**src/rtl/alu_4_bit_op_seq.sv**
```systemverilog
// alu_4_bit_op_seq: registered request/response sequencer around a 4-bit ALU,
// with sticky add/sub overflow/carry status and a completed-operation counter.

// Combinational 4-bit ALU: 0=AND, 1=OR, 2=add/sub, 3=set-less-than.
module alu_4_bit (
    input  logic [3:0] A,
    input  logic [3:0] B,
    input  logic       AINV,
    input  logic       BNEG,
    input  logic [1:0] Opr,
    output logic [3:0] RESULT,
    output logic       OVERFLOW,
    output logic       ZERO,
    output logic       COUT
);
    logic [3:0] a_eff;
    logic [3:0] b_eff;
    logic [4:0] sum;

    // Operand conditioning, adder and result mux
    always_comb begin
        a_eff    = AINV ? ~A : A;
        b_eff    = BNEG ? ~B : B;
        sum      = {1'b0, a_eff} + {1'b0, b_eff} + 5'(BNEG);
        OVERFLOW = (a_eff[3] == b_eff[3]) && (sum[3] != a_eff[3]);
        COUT     = sum[4];
        case (Opr)
            2'd0:    RESULT = a_eff & b_eff;
            2'd1:    RESULT = a_eff | b_eff;
            2'd2:    RESULT = sum[3:0];
            default: RESULT = {3'b000, sum[3] ^ OVERFLOW};
        endcase
        ZERO = (RESULT == 4'd0);
    end
endmodule

module alu_4_bit_op_seq (
    input  logic       CLK,
    input  logic       RESET,
    input  logic       IN_VALID,
    output logic       IN_READY,
    input  logic [3:0] IN_A,
    input  logic [3:0] IN_B,
    input  logic       IN_AINV,
    input  logic       IN_BNEG,
    input  logic [1:0] IN_OPR,
    output logic       OUT_VALID,
    input  logic       OUT_READY,
    output logic [3:0] OUT_RESULT,
    output logic       OUT_OVERFLOW,
    output logic       OUT_ZERO,
    output logic       OUT_COUT,
    input  logic       CLR_STICKY,
    output logic       STICKY_OVF,
    output logic       STICKY_COUT,
    output logic [7:0] OP_COUNT
);
    localparam int unsigned DATA_W = 4;
    localparam int unsigned OPR_W  = 2;
    localparam int unsigned CNT_W  = 8;
    localparam logic [OPR_W-1:0] OPR_ADDSUB = 2'd2;

    typedef enum logic [1:0] {
        IDLE = 2'd0,
        EXEC = 2'd1,
        HOLD = 2'd2
    } state_t;

    state_t              state_q,       state_d;
    logic [DATA_W-1:0]   a_q,           a_d;
    logic [DATA_W-1:0]   b_q,           b_d;
    logic                ainv_q,        ainv_d;
    logic                bneg_q,        bneg_d;
    logic [OPR_W-1:0]    opr_q,         opr_d;
    logic [DATA_W-1:0]   result_q,      result_d;
    logic                ovf_q,         ovf_d;
    logic                zero_q,        zero_d;
    logic                cout_q,        cout_d;
    logic                sticky_ovf_q,  sticky_ovf_d;
    logic                sticky_cout_q, sticky_cout_d;
    logic [CNT_W-1:0]    count_q,       count_d;
    logic                in_ready_q,    in_ready_d;
    logic                out_valid_q,   out_valid_d;

    logic [DATA_W-1:0]   alu_result;
    logic                alu_ovf;
    logic                alu_zero;
    logic                alu_cout;
    logic                ovf_gated;
    logic                cout_gated;

    // ALU driven straight from the operand registers
    alu_4_bit u_alu (
        .A        (a_q),
        .B        (b_q),
        .AINV     (ainv_q),
        .BNEG     (bneg_q),
        .Opr      (opr_q),
        .RESULT   (alu_result),
        .OVERFLOW (alu_ovf),
        .ZERO     (alu_zero),
        .COUT     (alu_cout)
    );

    // Next-state, capture, sticky and counter logic
    always_comb begin
        state_d       = state_q;
        a_d           = a_q;
        b_d           = b_q;
        ainv_d        = ainv_q;
        bneg_d        = bneg_q;
        opr_d         = opr_q;
        result_d      = result_q;
        ovf_d         = ovf_q;
        zero_d        = zero_q;
        cout_d        = cout_q;
        sticky_ovf_d  = sticky_ovf_q;
        sticky_cout_d = sticky_cout_q;
        count_d       = count_q;
        in_ready_d    = in_ready_q;
        out_valid_d   = out_valid_q;

        // Overflow/carry only mean something for add/subtract
        ovf_gated  = (opr_q == OPR_ADDSUB) && alu_ovf;
        cout_gated = (opr_q == OPR_ADDSUB) && alu_cout;

        // Clear first so a same-cycle set below takes priority
        if (CLR_STICKY) begin
            sticky_ovf_d  = 1'b0;
            sticky_cout_d = 1'b0;
        end

        case (state_q)
            IDLE: begin
                if (IN_VALID) begin
                    a_d        = IN_A;
                    b_d        = IN_B;
                    ainv_d     = IN_AINV;
                    bneg_d     = IN_BNEG;
                    opr_d      = IN_OPR;
                    in_ready_d = 1'b0;
                    state_d    = EXEC;
                end
            end
            EXEC: begin
                result_d    = alu_result;
                ovf_d       = ovf_gated;
                zero_d      = alu_zero;
                cout_d      = cout_gated;
                if (ovf_gated) begin
                    sticky_ovf_d = 1'b1;
                end
                if (cout_gated) begin
                    sticky_cout_d = 1'b1;
                end
                out_valid_d = 1'b1;
                state_d     = HOLD;
            end
            HOLD: begin
                if (OUT_READY) begin
                    count_d     = count_q + 8'd1;
                    out_valid_d = 1'b0;
                    in_ready_d  = 1'b1;
                    state_d     = IDLE;
                end
            end
            default: begin
                out_valid_d = 1'b0;
                in_ready_d  = 1'b1;
                state_d     = IDLE;
            end
        endcase
    end

    // State and datapath registers with synchronous reset
    always_ff @(posedge CLK) begin
        if (RESET) begin
            state_q       <= IDLE;
            a_q           <= '0;
            b_q           <= '0;
            ainv_q        <= 1'b0;
            bneg_q        <= 1'b0;
            opr_q         <= '0;
            result_q      <= '0;
            ovf_q         <= 1'b0;
            zero_q        <= 1'b0;
            cout_q        <= 1'b0;
            sticky_ovf_q  <= 1'b0;
            sticky_cout_q <= 1'b0;
            count_q       <= '0;
            in_ready_q    <= 1'b1;
            out_valid_q   <= 1'b0;
        end else begin
            state_q       <= state_d;
            a_q           <= a_d;
            b_q           <= b_d;
            ainv_q        <= ainv_d;
            bneg_q        <= bneg_d;
            opr_q         <= opr_d;
            result_q      <= result_d;
            ovf_q         <= ovf_d;
            zero_q        <= zero_d;
            cout_q        <= cout_d;
            sticky_ovf_q  <= sticky_ovf_d;
            sticky_cout_q <= sticky_cout_d;
            count_q       <= count_d;
            in_ready_q    <= in_ready_d;
            out_valid_q   <= out_valid_d;
        end
    end

    assign IN_READY     = in_ready_q;
    assign OUT_VALID    = out_valid_q;
    assign OUT_RESULT   = result_q;
    assign OUT_OVERFLOW = ovf_q;
    assign OUT_ZERO     = zero_q;
    assign OUT_COUT     = cout_q;
    assign STICKY_OVF   = sticky_ovf_q;
    assign STICKY_COUT  = sticky_cout_q;
    assign OP_COUNT     = count_q;
endmodule

```
**config.mk**
```make
export PLATFORM = asap7
export DESIGN_NAME = alu_4_bit_op_seq
export DESIGN_NICKNAME = d
export VERILOG_FILES = /design/src/rtl/alu_4_bit_op_seq.sv
export SDC_FILE = /design/constraint.sdc
export NUM_CORES = 1
export LEC_CHECK = 0
export BUFFER_PORTS_ARGS = -buffer_cell BUFx2_ASAP7_75t_R
export CORE_MARGIN = 2
export CORE_UTILIZATION = 61
export CORNER = BC
export CTS_BUF_LIST = BUFx4_ASAP7_75t_R BUFx8_ASAP7_75t_R BUFx16f_ASAP7_75t_R
export CTS_CLUSTER_DIAMETER = 30
export CTS_CLUSTER_SIZE = 25
export DETAILED_ROUTE_END_ITERATION = 7
export PLACE_DENSITY_LB_ADDON = 0.05
export SYNTH_ARGS = -nofsm -noshare
export SYNTH_HDL_FRONTEND = slang
export SYNTH_SLANG_ARGS = --single-unit
```
**constraint.sdc**
```tcl
# times in ps, capacitances in fF
create_clock -name CLK -period 455 [get_ports CLK]
set_input_delay 68.25 -clock CLK [delete_from_list [all_inputs] [get_ports CLK]]
set_output_delay 68.25 -clock CLK [all_outputs]
set_load 5 [all_outputs]
```
==> results of run 1 <==
==> layout by cell type, fill, tap and decap left out, drive strengths merged, types with 2 or more instances in the layout <==
| cell | synthesis | layout |
|---|---|---|
| AND2 | 7 | 7 |
| AND3 | 9 | 9 |
| AO21 | 4 | 4 |
| AO22 | 3 | 3 |
| AOI21 | 5 | 5 |
| AOI211 | 2 | 2 |
| BUF | 10 | 43 |
| DFFHQN | 33 | 33 |
| INV | 28 | 28 |
| MAJ | 4 | 4 |
| NAND2 | 27 | 27 |
| NOR2 | 2 | 2 |
| NOR3 | 3 | 3 |
| OA21 | 4 | 4 |
| OA211 | 20 | 20 |
| OAI21 | 3 | 3 |
| OR2 | 6 | 6 |
| OR3 | 9 | 9 |
| OR4 | 3 | 3 |
| XNOR2 | 7 | 7 |
| XOR2 | 10 | 10 |
==> sequential cells by signal (all words and copies together), names as in the netlist, 2 cells and up <==
| signal | count |
|---|---|
| state_q | 2 |
| b_q | 4 |
| OP_COUNT | 8 |
| OUT_RESULT | 4 |
| a_q | 4 |
| opr_q | 2 |
==> cell families (layout without fill, tap and decap cells) <==
kind of cell / Yosys count / after routing
fa+ha+maj: 5 / 5
xor+xnor: 17 / 17
flops: 33 / 33
simple gates: 69 / 69
buf+inv: 38 / 71
compound gates: 46 / 46
==> worst max path at each step <==
stage | start | to
floorplan | OUT_READY | OP_COUNT[7]
global placement | OUT_READY | OP_COUNT[7]
detailed placement | OUT_READY | OP_COUNT[7]
CTS | ainv_q | OUT_ZERO
global route | ainv_q | OUT_ZERO
finish | ainv_q | OUT_ZERO
==> area by class of cell <==
type	instances	share of cell area
inverter	28	0.03928
timing repair buffer	35	0.08087
sequential	33	0.3050
clock buffer	8	0.03281
multi-input combinational	137	0.4977
tap	48	0.04436
==> per-layer routing <==
| metal | wire length [um] | GRT usage |
|---|---|---|
| M2 | 178 | 0.1074 |
| M3 | 227 | 0.1018 |
| M4 | 60 | 0.03367 |
| M5 | 17 | 0.01622 |
| M6 | 0 | 0 |
| M7 | 0 | 0 |
==> per-stage QoR <==
stage | util | setup slack [ps]
final | 0.7331 | 202.9
after global routing | 0.7331 | 196.0
after CTS | 0.7331 | 203.6
after detailed placement | 0.7090 | 197.2
after global placement | 0.7090 | 201.0
after floorplan | - | 217.6
==> power groups by stage <==
stage	Sequential (mW)	Clock [mW]	Combinational (mW)
CTS	0.127	0.0953	0.0845
finish	0.127	0.0943	0.0843
global placement	0.131	0	0.0830
detailed placement	0.131	0	0.0843
floorplan	0.127	0	0.0796
global route	0.128	0.0990	0.0879
==> metrics, run 1 <==
status=complete, no violations; Clk network pwr share=0.308; # setup viols final=0; register area=approximately 9.6 um2; DP HPWL=a little under 400 um; #FFs+latches synth=33; crit-path max FO=9; Row Count=24; Non-Filler Instances=between 200 and 300; Internal=approximately 220 uW; Worst Path Class, Setup=flip-flop to flip-flop; Crit-path slowest cell=DFFHQNx1; I/O Buffers=35; Commonest cells post-synth=DFFHQNx1 (33), INVx1 (27), NAND2x1 (27); H-tree lvl count=2; max incr delay on CP=65 ps; hold path depth=1; Yosys top cell by area=DFFHQNx1; Placed Cells incl. Taps=between 200 and 300; hold-fix buffers at CTS=0; area of the mapped netlist=roughly 28 um2; overall power=between 300 and 400 uW; Switch Pwr=roughly 90 uW; Num CTS Buffers=5; hold_sp=OUT_RESULT[1]; Final Hold Fails=0; sw frac=0.2921; CP endpoint kind=flip-flop; ys async rst share=0; post-synthesis simple-gate area fraction=0.2358; Initial Utilization=0.6392; post_cts resized=0; clock slew at reported path FFs=roughly 16 ps; share of layout cells above drive strength 1=0.4191; RSZ-0062 raised after global routing=no; Least-Margin Pin Slew=around 160 ps; setup bufs post-CTS=0; Overall Global Routing Usage=0.05306; Worst Hold Slack=41.15 ps; Syn Area/Cell=roughly 0.13 um2; Root Driver=BUFx4; final wirelength=484 um; Arr. time, crit path=286 ps; relative slew slack=0.5039; pin count of the biggest net entering global routing=26; vias in the first global route=between 1500 and 2000; DRC Markers=0; xor and xnor area share after synthesis=0.1012; Cell Area, Placed=~30 um2; r2r setup slk=approximately 200 ps; area of the multi-input gates=15.70 um2; Yosys top cell area share=0.3498; number of max-cap violations=0; P_leak=between 15 and 20 nW; critical path's top delay family=XOR/XNOR gates; Synth Warn #=1; RR Endpoint=OUT_ZERO; Vias=roughly 1900; synth unique cells=35; Buf/Inv on CP=0; iteration-0 DRC count of the detailed router=65; Syn-to-layout area delta=14.68%; total global routing overflow=0; DR WL/cell=1.675 um; min Tclk post-route=252.1 ps; # fillers=roughly 220; most instantiated library cell after synthesis=DFFHQNx1; Fmax=slightly below 4000 MHz; Compound-Gate Fraction of Synth Area=0.2072; first-pass GRT wire length=~790 um; hold path endpoint=OUT_RESULT[1]; placer congestion estimate=~0.54; vias per cell=around 6.4; Reg power frac=0.416; # diodes=0; syn_nets=around 230; sequential fraction of the synthesis area=0.3498; Worst Reg-to-Reg Cells=8; largest family of logic cells by synthesized area=simple AND/OR/NAND/NOR gates; CTS Buffer Depth=2; final instance area=between 30 and 40 um2; Stages on worst setup path=8; critical-path cell list=XOR2x2 -> OA21x2 -> FAx1 -> XOR2x2 -> NOR3x1 -> AOI211x1 -> AND5x1 -> OA21x2; count of mapped cells out of synthesis=208; Final Skew=2.195 ps; drt first pass iters=3; Comb pwr share=0.276; pwr dens=~9700 mW/mm2; Clock Sinks=33; sum of negative setup slack=0 ps; crit path launch type=flip-flop; die width=between 10 and 15 um; Worst EP required=489 ps; Tcrit/Tclk final=0.5540; net count reported at finish=258; Peak VDD IR=~1.9 mV; core area=approximately 43 um2; Die Y=between 10 and 15 um; Ports=36; CTS tree=built; most area-consuming cells after synthesis=DFFHQNx1 (35%), NAND2x1 (8.6%), OA211x2 (8.5%), XOR2x2 (5.8%), INVx1 (4.3%); adder-cell share of the synthesized area=0.02650; Synth Flop Type=DFFHQNx1; Reg-to-Reg Start=ainv_q; Worst-Skew Late Latency=40 ps; Max Slew Vio Count=0; ANT nets after route=0; worst min-delay path category=flip-flop to flip-flop; die area=around 110 um2
No activity file was read; power rests on OpenSTA's default activity.
==> run 2: changes to the inputs <==
Settings changed: ABC_AREA from default to 1, CORE_UTILIZATION 61 to 56.
Clock period 455 ps to 240 ps, I/O delays scaled along.
==> run 2 against run 1 <==
Clock skew decreased by 0.099 ps. Sequential share of layout area increased by 2.1 points. Routed wire length decreased by 7.2%. Hold slack got worse by 32 ps. Setup slack got worse by 180 ps. Design area decreased by 6.3%. Non-clock buffer count increased by 3. Via count decreased by 10%. Largest cell class unchanged. Highest routed layer unchanged.
==> metrics, run 2 <==
Die Y=10.74 um (was 10.72 um); CP endpoint kind=flip-flop (unchanged); M2 Use GR=0.1006 (was 0.1074); setup bufs post-CTS=0 (unchanged); busiest grt layer=M3 (was M2); Initial Utilization=0.5915 (was 0.6392); # diodes=0 (unchanged); Worst EP required=271 ps (was 489 ps); Peak VDD IR=3.201 mV (was 1.918 mV); Arr. time, crit path=248 ps (was 286 ps); Final Hold Fails=0 (unchanged); Cell Area, Placed=28.82 um2 (was 30.52 um2); status=complete, no violations (unchanged); Non-Filler Instances=288 (was 289); Max Slew Vio Count=0 (unchanged); Worst Path Class, Setup=flip-flop to flip-flop (unchanged); Worst-Skew Late Latency=40 ps (about the same); relative slew slack=0.6087 (was 0.5039); Least-Margin Pin Slew=125.2 ps (was 158.7 ps); final wirelength=449 um (was 484 um); Root Driver=BUFx4 (unchanged); H-tree lvl count=2 (unchanged); first-pass GRT wire length=748 um (was 789 um); sequential fraction of the synthesis area=0.3780 (was 0.3498); Synth Warn #=1 (unchanged); vias per cell=5.802 (was 6.439); most area-consuming cells after synthesis=DFFHQNx1 (38%), AOI21x1 (7.8%), OA21x2 (7.2%), NAND2x1 (6.2%), INVx1 (6.0%) (was DFFHQNx1 (35%), NAND2x1 (8.6%), OA211x2 (8.5%), XOR2x2 (5.8%), INVx1 (4.3%)); die area=115.4 um2 (was 114.8 um2); DR WL/cell=1.559 um (was 1.675 um); max incr delay on CP=45 ps (was 65 ps); min Tclk post-route=216.5 ps (was 252.1 ps); Commonest cells post-synth=INVx1 (35), DFFHQNx1 (33), NAND2x1 (18), OA21x2 (18), AOI21x1 (17) (was DFFHQNx1 (33), INVx1 (27), NAND2x1 (27)); ys async rst share=0 (unchanged); hold_sp=IN_BNEG (was OUT_RESULT[1]); Worst Hold Slack=8.821 ps (was 41.15 ps); clock slew at reported path FFs=16 ps (about the same); Top cell by count, worst path=NAND2x1; CTS Buffer Depth=2 (unchanged); hold path depth=2 (was 1); area of the mapped netlist=25.46 um2 (was 27.51 um2); hold-fix buffers at CTS=0 (unchanged); hold path endpoint=bneg_q (was OUT_RESULT[1]); Yosys top cell by area=DFFHQNx1 (unchanged); pwr dens=18110 mW/mm2 (was 9696 mW/mm2); Placed Cells incl. Taps=280 (was 281); r2r setup slk=24 ps (was 203 ps); most instantiated library cell after synthesis=INVx1 (was DFFHQNx1); Vias=1671 (was 1861); synth unique cells=28 (was 35); Reg-to-Reg Start=ainv_q (unchanged); vias in the first global route=1671 (was 1708); M4 Usage GRT=0.02456 (was 0.03367); pin count of the biggest net entering global routing=22 (was 26); syn_nets=220 (was 226); Synth Flop Type=DFFHQNx1 (unchanged); iteration-0 DRC count of the detailed router=32 (was 65); Crit-path slowest cell=DFFHQNx1 (unchanged); sum of negative setup slack=0 ps (unchanged); DRC Markers=0 (unchanged); net count reported at finish=257 (was 258); Worst Reg-to-Reg Cells=9 (was 8); worst min-delay path category=input port to flip-flop (was flip-flop to flip-flop); Num CTS Buffers=5 (unchanged); crit path launch type=flip-flop (unchanged); total global routing overflow=0 (unchanged); RSZ-0062 raised after global routing=no (unchanged); Global Route M3 Usage=0.1029 (was 0.1018); P_leak=18.54 nW (was 19.82 nW); Tcrit/Tclk final=0.9021 (was 0.5540); drt first pass iters=4 (was 3); DP HPWL=366.6 um (was 386.8 um); Syn Area/Cell=0.1260 um2 (was 0.1323 um2); RR Endpoint=OUT_ZERO (unchanged); critical-path cell list=BUFx3 -> XOR2x2 -> FAx1 -> OR2x2 -> AND3x1 -> NAND2x1 -> NOR2x1 -> NAND2x1 -> AOI21x1 (was XOR2x2 -> OA21x2 -> FAx1 -> XOR2x2 -> NOR3x1 -> AOI211x1 -> AND5x1 -> OA21x2); final instance area=29.55 um2 (was 31.55 um2); share of layout cells above drive strength 1=0.4000 (was 0.4191); I/O Buffers=35 (unchanged); max reg flops=8 (unchanged); most frequent cells in the layout=INVx1 (35), BUFx2 (35), DFFHQNx1 (33), OA21x2 (18), NAND2x1 (18) (was BUFx2 (35), DFFHQNx1 (33), INVx1 (27), NAND2x1 (27), OA211x2 (20)); post_cts resized=0 (unchanged); #FFs+latches synth=33 (unchanged); Final Skew=2.095 ps (was 2.195 ps); core area=43.04 um2 (unchanged); Yosys top cell area share=0.3780 (was 0.3498); count of mapped cells out of synthesis=202 (was 208); die width=10.74 um (was 10.72 um); Clock Sinks=33 (unchanged); number of max-cap violations=0 (unchanged); CTS tree=built (unchanged); Fmax=4619 MHz (was 3967 MHz); Ports=36 (unchanged); crit-path max FO=4 (was 9); Syn-to-layout area delta=16.09% (was 14.68%); # setup viols final=0 (unchanged); placer congestion estimate=0.5363 (was 0.5389); Overall Global Routing Usage=0.05069 (was 0.05306); ANT nets after route=0 (unchanged); Row Count=24 (unchanged)
run 2: changes by cell type after synthesis, moves of 3 or more:
cell,change
OA21x2,+14
AOI21x1,+12
OA211x2,-12
AO21x1,+10
NAND2x1,-9
OR3x1,-9
INVx1,+8
NOR2x1,+7
OR2x2,-5
XNOR2x1,-4
BUFx2,-3
MAJx2,-3
NOR3x1,-3
run 2: logic make-up (layout without fill, tap and decap cells):
| group | after synthesis | in the layout | share of synthesized area |
|---|---|---|---|
| AO/OA/AOI/OAI | 62 | 62 | 0.2600 |
| XOR/XNOR | 13 | 13 | 0.08247 |
| adder cells (fa/ha/maj) | 2 | 2 | 0.01317 |
| buffers and inverters | 46 | 84 | 0.1008 |
| flip-flops | 33 | 33 | 0.3780 |
| AND/OR/NAND/NOR | 46 | 46 | 0.1655 |
run 2: final cells by class:
type	instances	area, um2
sequential	33	9.623
clock buffer	6	0.6124
inverter	38	1.720
fill	230	13.49
clock inverter	2	0.1166
tap	48	1.400
multi-input combinational	123	13.27
timing repair buffer	38	2.814
run 2: metal layers:
metal  vias to the layer above  wire length (um)
M1                         716                 -
M2                         882               172
M3                          53               224
M4                          20                33
M5                           0                19
M6                           0                 0
M7                           -                 0
run 2: through the flow:
step                      power (mW)    util  setup slack (ps)
after floorplan               0.3904       -             26.03
after global placement        0.4053  0.6697             28.52
after detailed placement      0.4085  0.6697             24.10
after CTS                     0.5383  0.6867             23.01
after global routing          0.5511  0.6867             14.74
final                         0.5351  0.6867             23.51
run 2: worst max-delay path: cells and delay by family, from the launching register on:
family	cells	cell delay, ps
simple gates	5	67
flops	1	45
compound gates	1	9
xor+xnor	1	33
buf+inv	1	20
fa+ha+maj	1	31
run 2: how the worst max path moves through the flow:
stage / endpoint / depth (start not counted) / slack, ps / start
2_1_floorplan: OUT_ZERO / 11 / 26 / ainv_q
3_3_place_gp: OUT_ZERO / 9 / 29 / ainv_q
3_5_place_dp: OUT_ZERO / 9 / 24 / ainv_q
4_1_cts: OUT_ZERO / 11 / 23 / b_q[0]
5_1_grt: OUT_ZERO / 11 / 15 / b_q[0]
6_report: OUT_ZERO / 9 / 24 / ainv_q
run 2: power breakdown:
| part | internal (mW) | switching, mW | total, mW |
|---|---|---|---|
| logic | 0.0808 | 0.0824 | 0.163 |
| registers | 0.225 | 0.0120 | 0.237 |
| clock network | 0.0623 | 0.0724 | 0.135 |
==> run 3: changes to the inputs <==
Settings changed: SETUP_SLACK_MARGIN from default to 50.0, SLEW_MARGIN from default to 20.
==> run 3 against run 2 <==
Largest cell class unchanged. Design area is 7.1% higher. Die area stayed put. First-iteration DRC count is 13% higher. Combinational power is 12% higher. Hold slack got worse by 0.68 ps. Critical path depth is the same. Register-to-register slack improved by 8 ps. Routed wire length is 3.6% higher. Highest routed layer unchanged. Clock power increased by 37%. Sequential share of layout area is 2.1 points lower. Non-clock buffer count grew 13. Critical path type unchanged.
==> metrics, run 3 (synthesis results as in run 2) <==
final instance area=31.64 um2 (was 29.55 um2); Crit-path slowest cell=DFFHQNx1 (unchanged); status=complete, no violations (unchanged); Cell Area, Placed=28.85 um2 (was 28.82 um2); Ports=36 (unchanged); crit path launch type=flip-flop (unchanged); PnR worst setup slack=31.45 ps (was 23.51 ps); Root Driver=BUFx4 (unchanged); CTS Buffer Depth=2 (unchanged); share of layout cells above drive strength 1=0.4743 (was 0.4000); RSZ-0062 raised after global routing=yes (was no); DRC Markers=0 (unchanged); ANT nets after route=0 (unchanged); drt first pass iters=2 (was 4); Worst Path Class, Setup=flip-flop to flip-flop (unchanged); CTS tree=built (unchanged); core area=43.04 um2 (unchanged); Worst EP required=270 ps (was 271 ps); clock slew at reported path FFs=17 ps (was 16 ps); Worst Reg-to-Reg Cells=9 (unchanged); Peak VDD IR=4.294 mV (was 3.201 mV); Non-Filler Instances=301 (was 288); Arr. time, crit path=238 ps (was 248 ps); # diodes=0 (unchanged); CP endpoint kind=flip-flop (unchanged); first-pass GRT wire length=755 um (was 748 um); wire length on M4=38 um (was 33 um); pwr dens=19070 mW/mm2 (was 18110 mW/mm2); sum of negative setup slack=0 ps (unchanged); Setup Slack @ Placement=18.22 ps (was 24.10 ps); Top cell by count, worst path=AOI21x1 (was NAND2x1); pin count of the biggest net entering global routing=22 (unchanged); # setup viols final=0 (unchanged); vias per cell=5.934 (was 5.802); relative slew slack=0.7486 (was 0.6087); Worst-Skew Late Latency=41 ps (was 40 ps); Max Slew Vio Count=0 (unchanged); crit-path max FO=4 (unchanged); Final Hold Fails=0 (unchanged); DP HPWL=358.8 um (was 366.6 um); die area=115.4 um2 (unchanged); Clock Sinks=33 (unchanged); Fmax=4795 MHz (was 4619 MHz); critical path's top delay family=XOR/XNOR gates (was simple AND/OR/NAND/NOR gates); Initial Utilization=0.5915 (unchanged); highest routed layer=M5 (unchanged); Vias=1786 (was 1671); iteration-0 DRC count of the detailed router=36 (was 32); H-tree lvl count=2 (unchanged); DR WL/cell=1.545 um (was 1.559 um); vias in the first global route=1722 (was 1671); number of max-cap violations=0 (unchanged); most common cell after layout, fill and taps aside=BUFx2; total global routing overflow=0 (unchanged); net count reported at finish=270 (was 257); Final Skew=2.629 ps (was 2.095 ps); Num CTS Buffers=5 (unchanged); Stages on worst setup path=9 (unchanged); I/O Buffers=35 (unchanged); Tcrit/Tclk final=0.8690 (was 0.9021); final wirelength=465 um (was 449 um); max reg flops=8 (unchanged); routed length on M2=178 um (was 172 um); Buf/Inv on CP=1 (unchanged); Syn-to-layout area delta=24.28% (was 16.09%); P_leak=20.84 nW (was 18.54 nW); Least-Margin Pin Slew=80.45 ps (was 125.2 ps); Overall Global Routing Usage=0.05108 (was 0.05069); max incr delay on CP=41 ps (was 45 ps); critical-path cell list=BUFx3 -> XOR2x2 -> XOR2x1 -> NOR2x1 -> OAI21x1 -> XNOR2x2 -> AOI21x1 -> NAND2x1 -> AOI21x1 (was BUFx3 -> XOR2x2 -> FAx1 -> OR2x2 -> AND3x1 -> NAND2x1 -> NOR2x1 -> NAND2x1 -> AOI21x1); Row Count=24 (unchanged); min Tclk post-route=208.5 ps (was 216.5 ps); wire length on M3=225 um (was 224 um); hold path depth=2 (unchanged); Die Y=10.74 um (unchanged); die width=10.74 um (unchanged); Placed Cells incl. Taps=279 (was 280); most frequent cells in the layout=BUFx2 (35), DFFHQNx1 (32), INVx1 (31), OA21x2 (18), AOI21x1 (17) (was INVx1 (35), BUFx2 (35), DFFHQNx1 (33), OA21x2 (18), NAND2x1 (18)); placer congestion estimate=0.5159 (was 0.5363); worst min-delay path category=input port to flip-flop (unchanged)
-- run 3: power breakdown --
part | switching [mW] | total (mW) | internal (mW) | leakage [nW]
clock network | 0.0769 | 0.185 | 0.108 | 0.908
logic | 0.0897 | 0.183 | 0.0928 | 14.5
registers | 0.0110 | 0.236 | 0.225 | 5.39
total | 0.178 | 0.603 | 0.426 | 20.8
-- run 3: routing by layer --
layer | global-route usage | up-vias
M2 | 0.09896 | 940
M3 | 0.1029 | 83
M6 | 0 | 0
M7 | 0 | -
M5 | 0.02308 | 0
M1 | - | 743
M4 | 0.02456 | 20
-- run 3: layout make-up --
cell class	count	area (um2)
fillers	229	11.40
clock inverters	1	0.07290
repair buffers	51	3.951
multi-input cells	123	13.79
inverters	38	1.779
well taps	48	1.400
flip-flops and latches	33	9.637
clock buffers	7	1.006
-- run 3: repair_timing --
action                                 4_1_cts  5_1_grt
gates resized for setup                      7        3
endpoints found under the hold margin        0        0
hold buffers                                 0        0
setup buffers                               10        4
pin swaps                                    8        6
setup endpoints to repair                    9       13
-- run 3: worst paths after layout --
check / start / to / slack (ps)
max: ainv_q / OUT_ZERO / 31
min: IN_B[0] / b_q[0] / 8
max reg2reg: ainv_q / OUT_ZERO / 31
min reg2reg: OUT_RESULT[1] / OUT_RESULT[1] / 41
-- run 3: per-stage QoR --
step,hold WS [ps],util,power (mW)
detailed placement,40.38,0.6704,0.4069
global placement,40.93,0.6704,0.4043
finish,8.142,0.7351,0.6034
global route,5.949,0.7351,0.6190
CTS,7.544,0.7236,0.6009
floorplan,39.01,-,0.3905
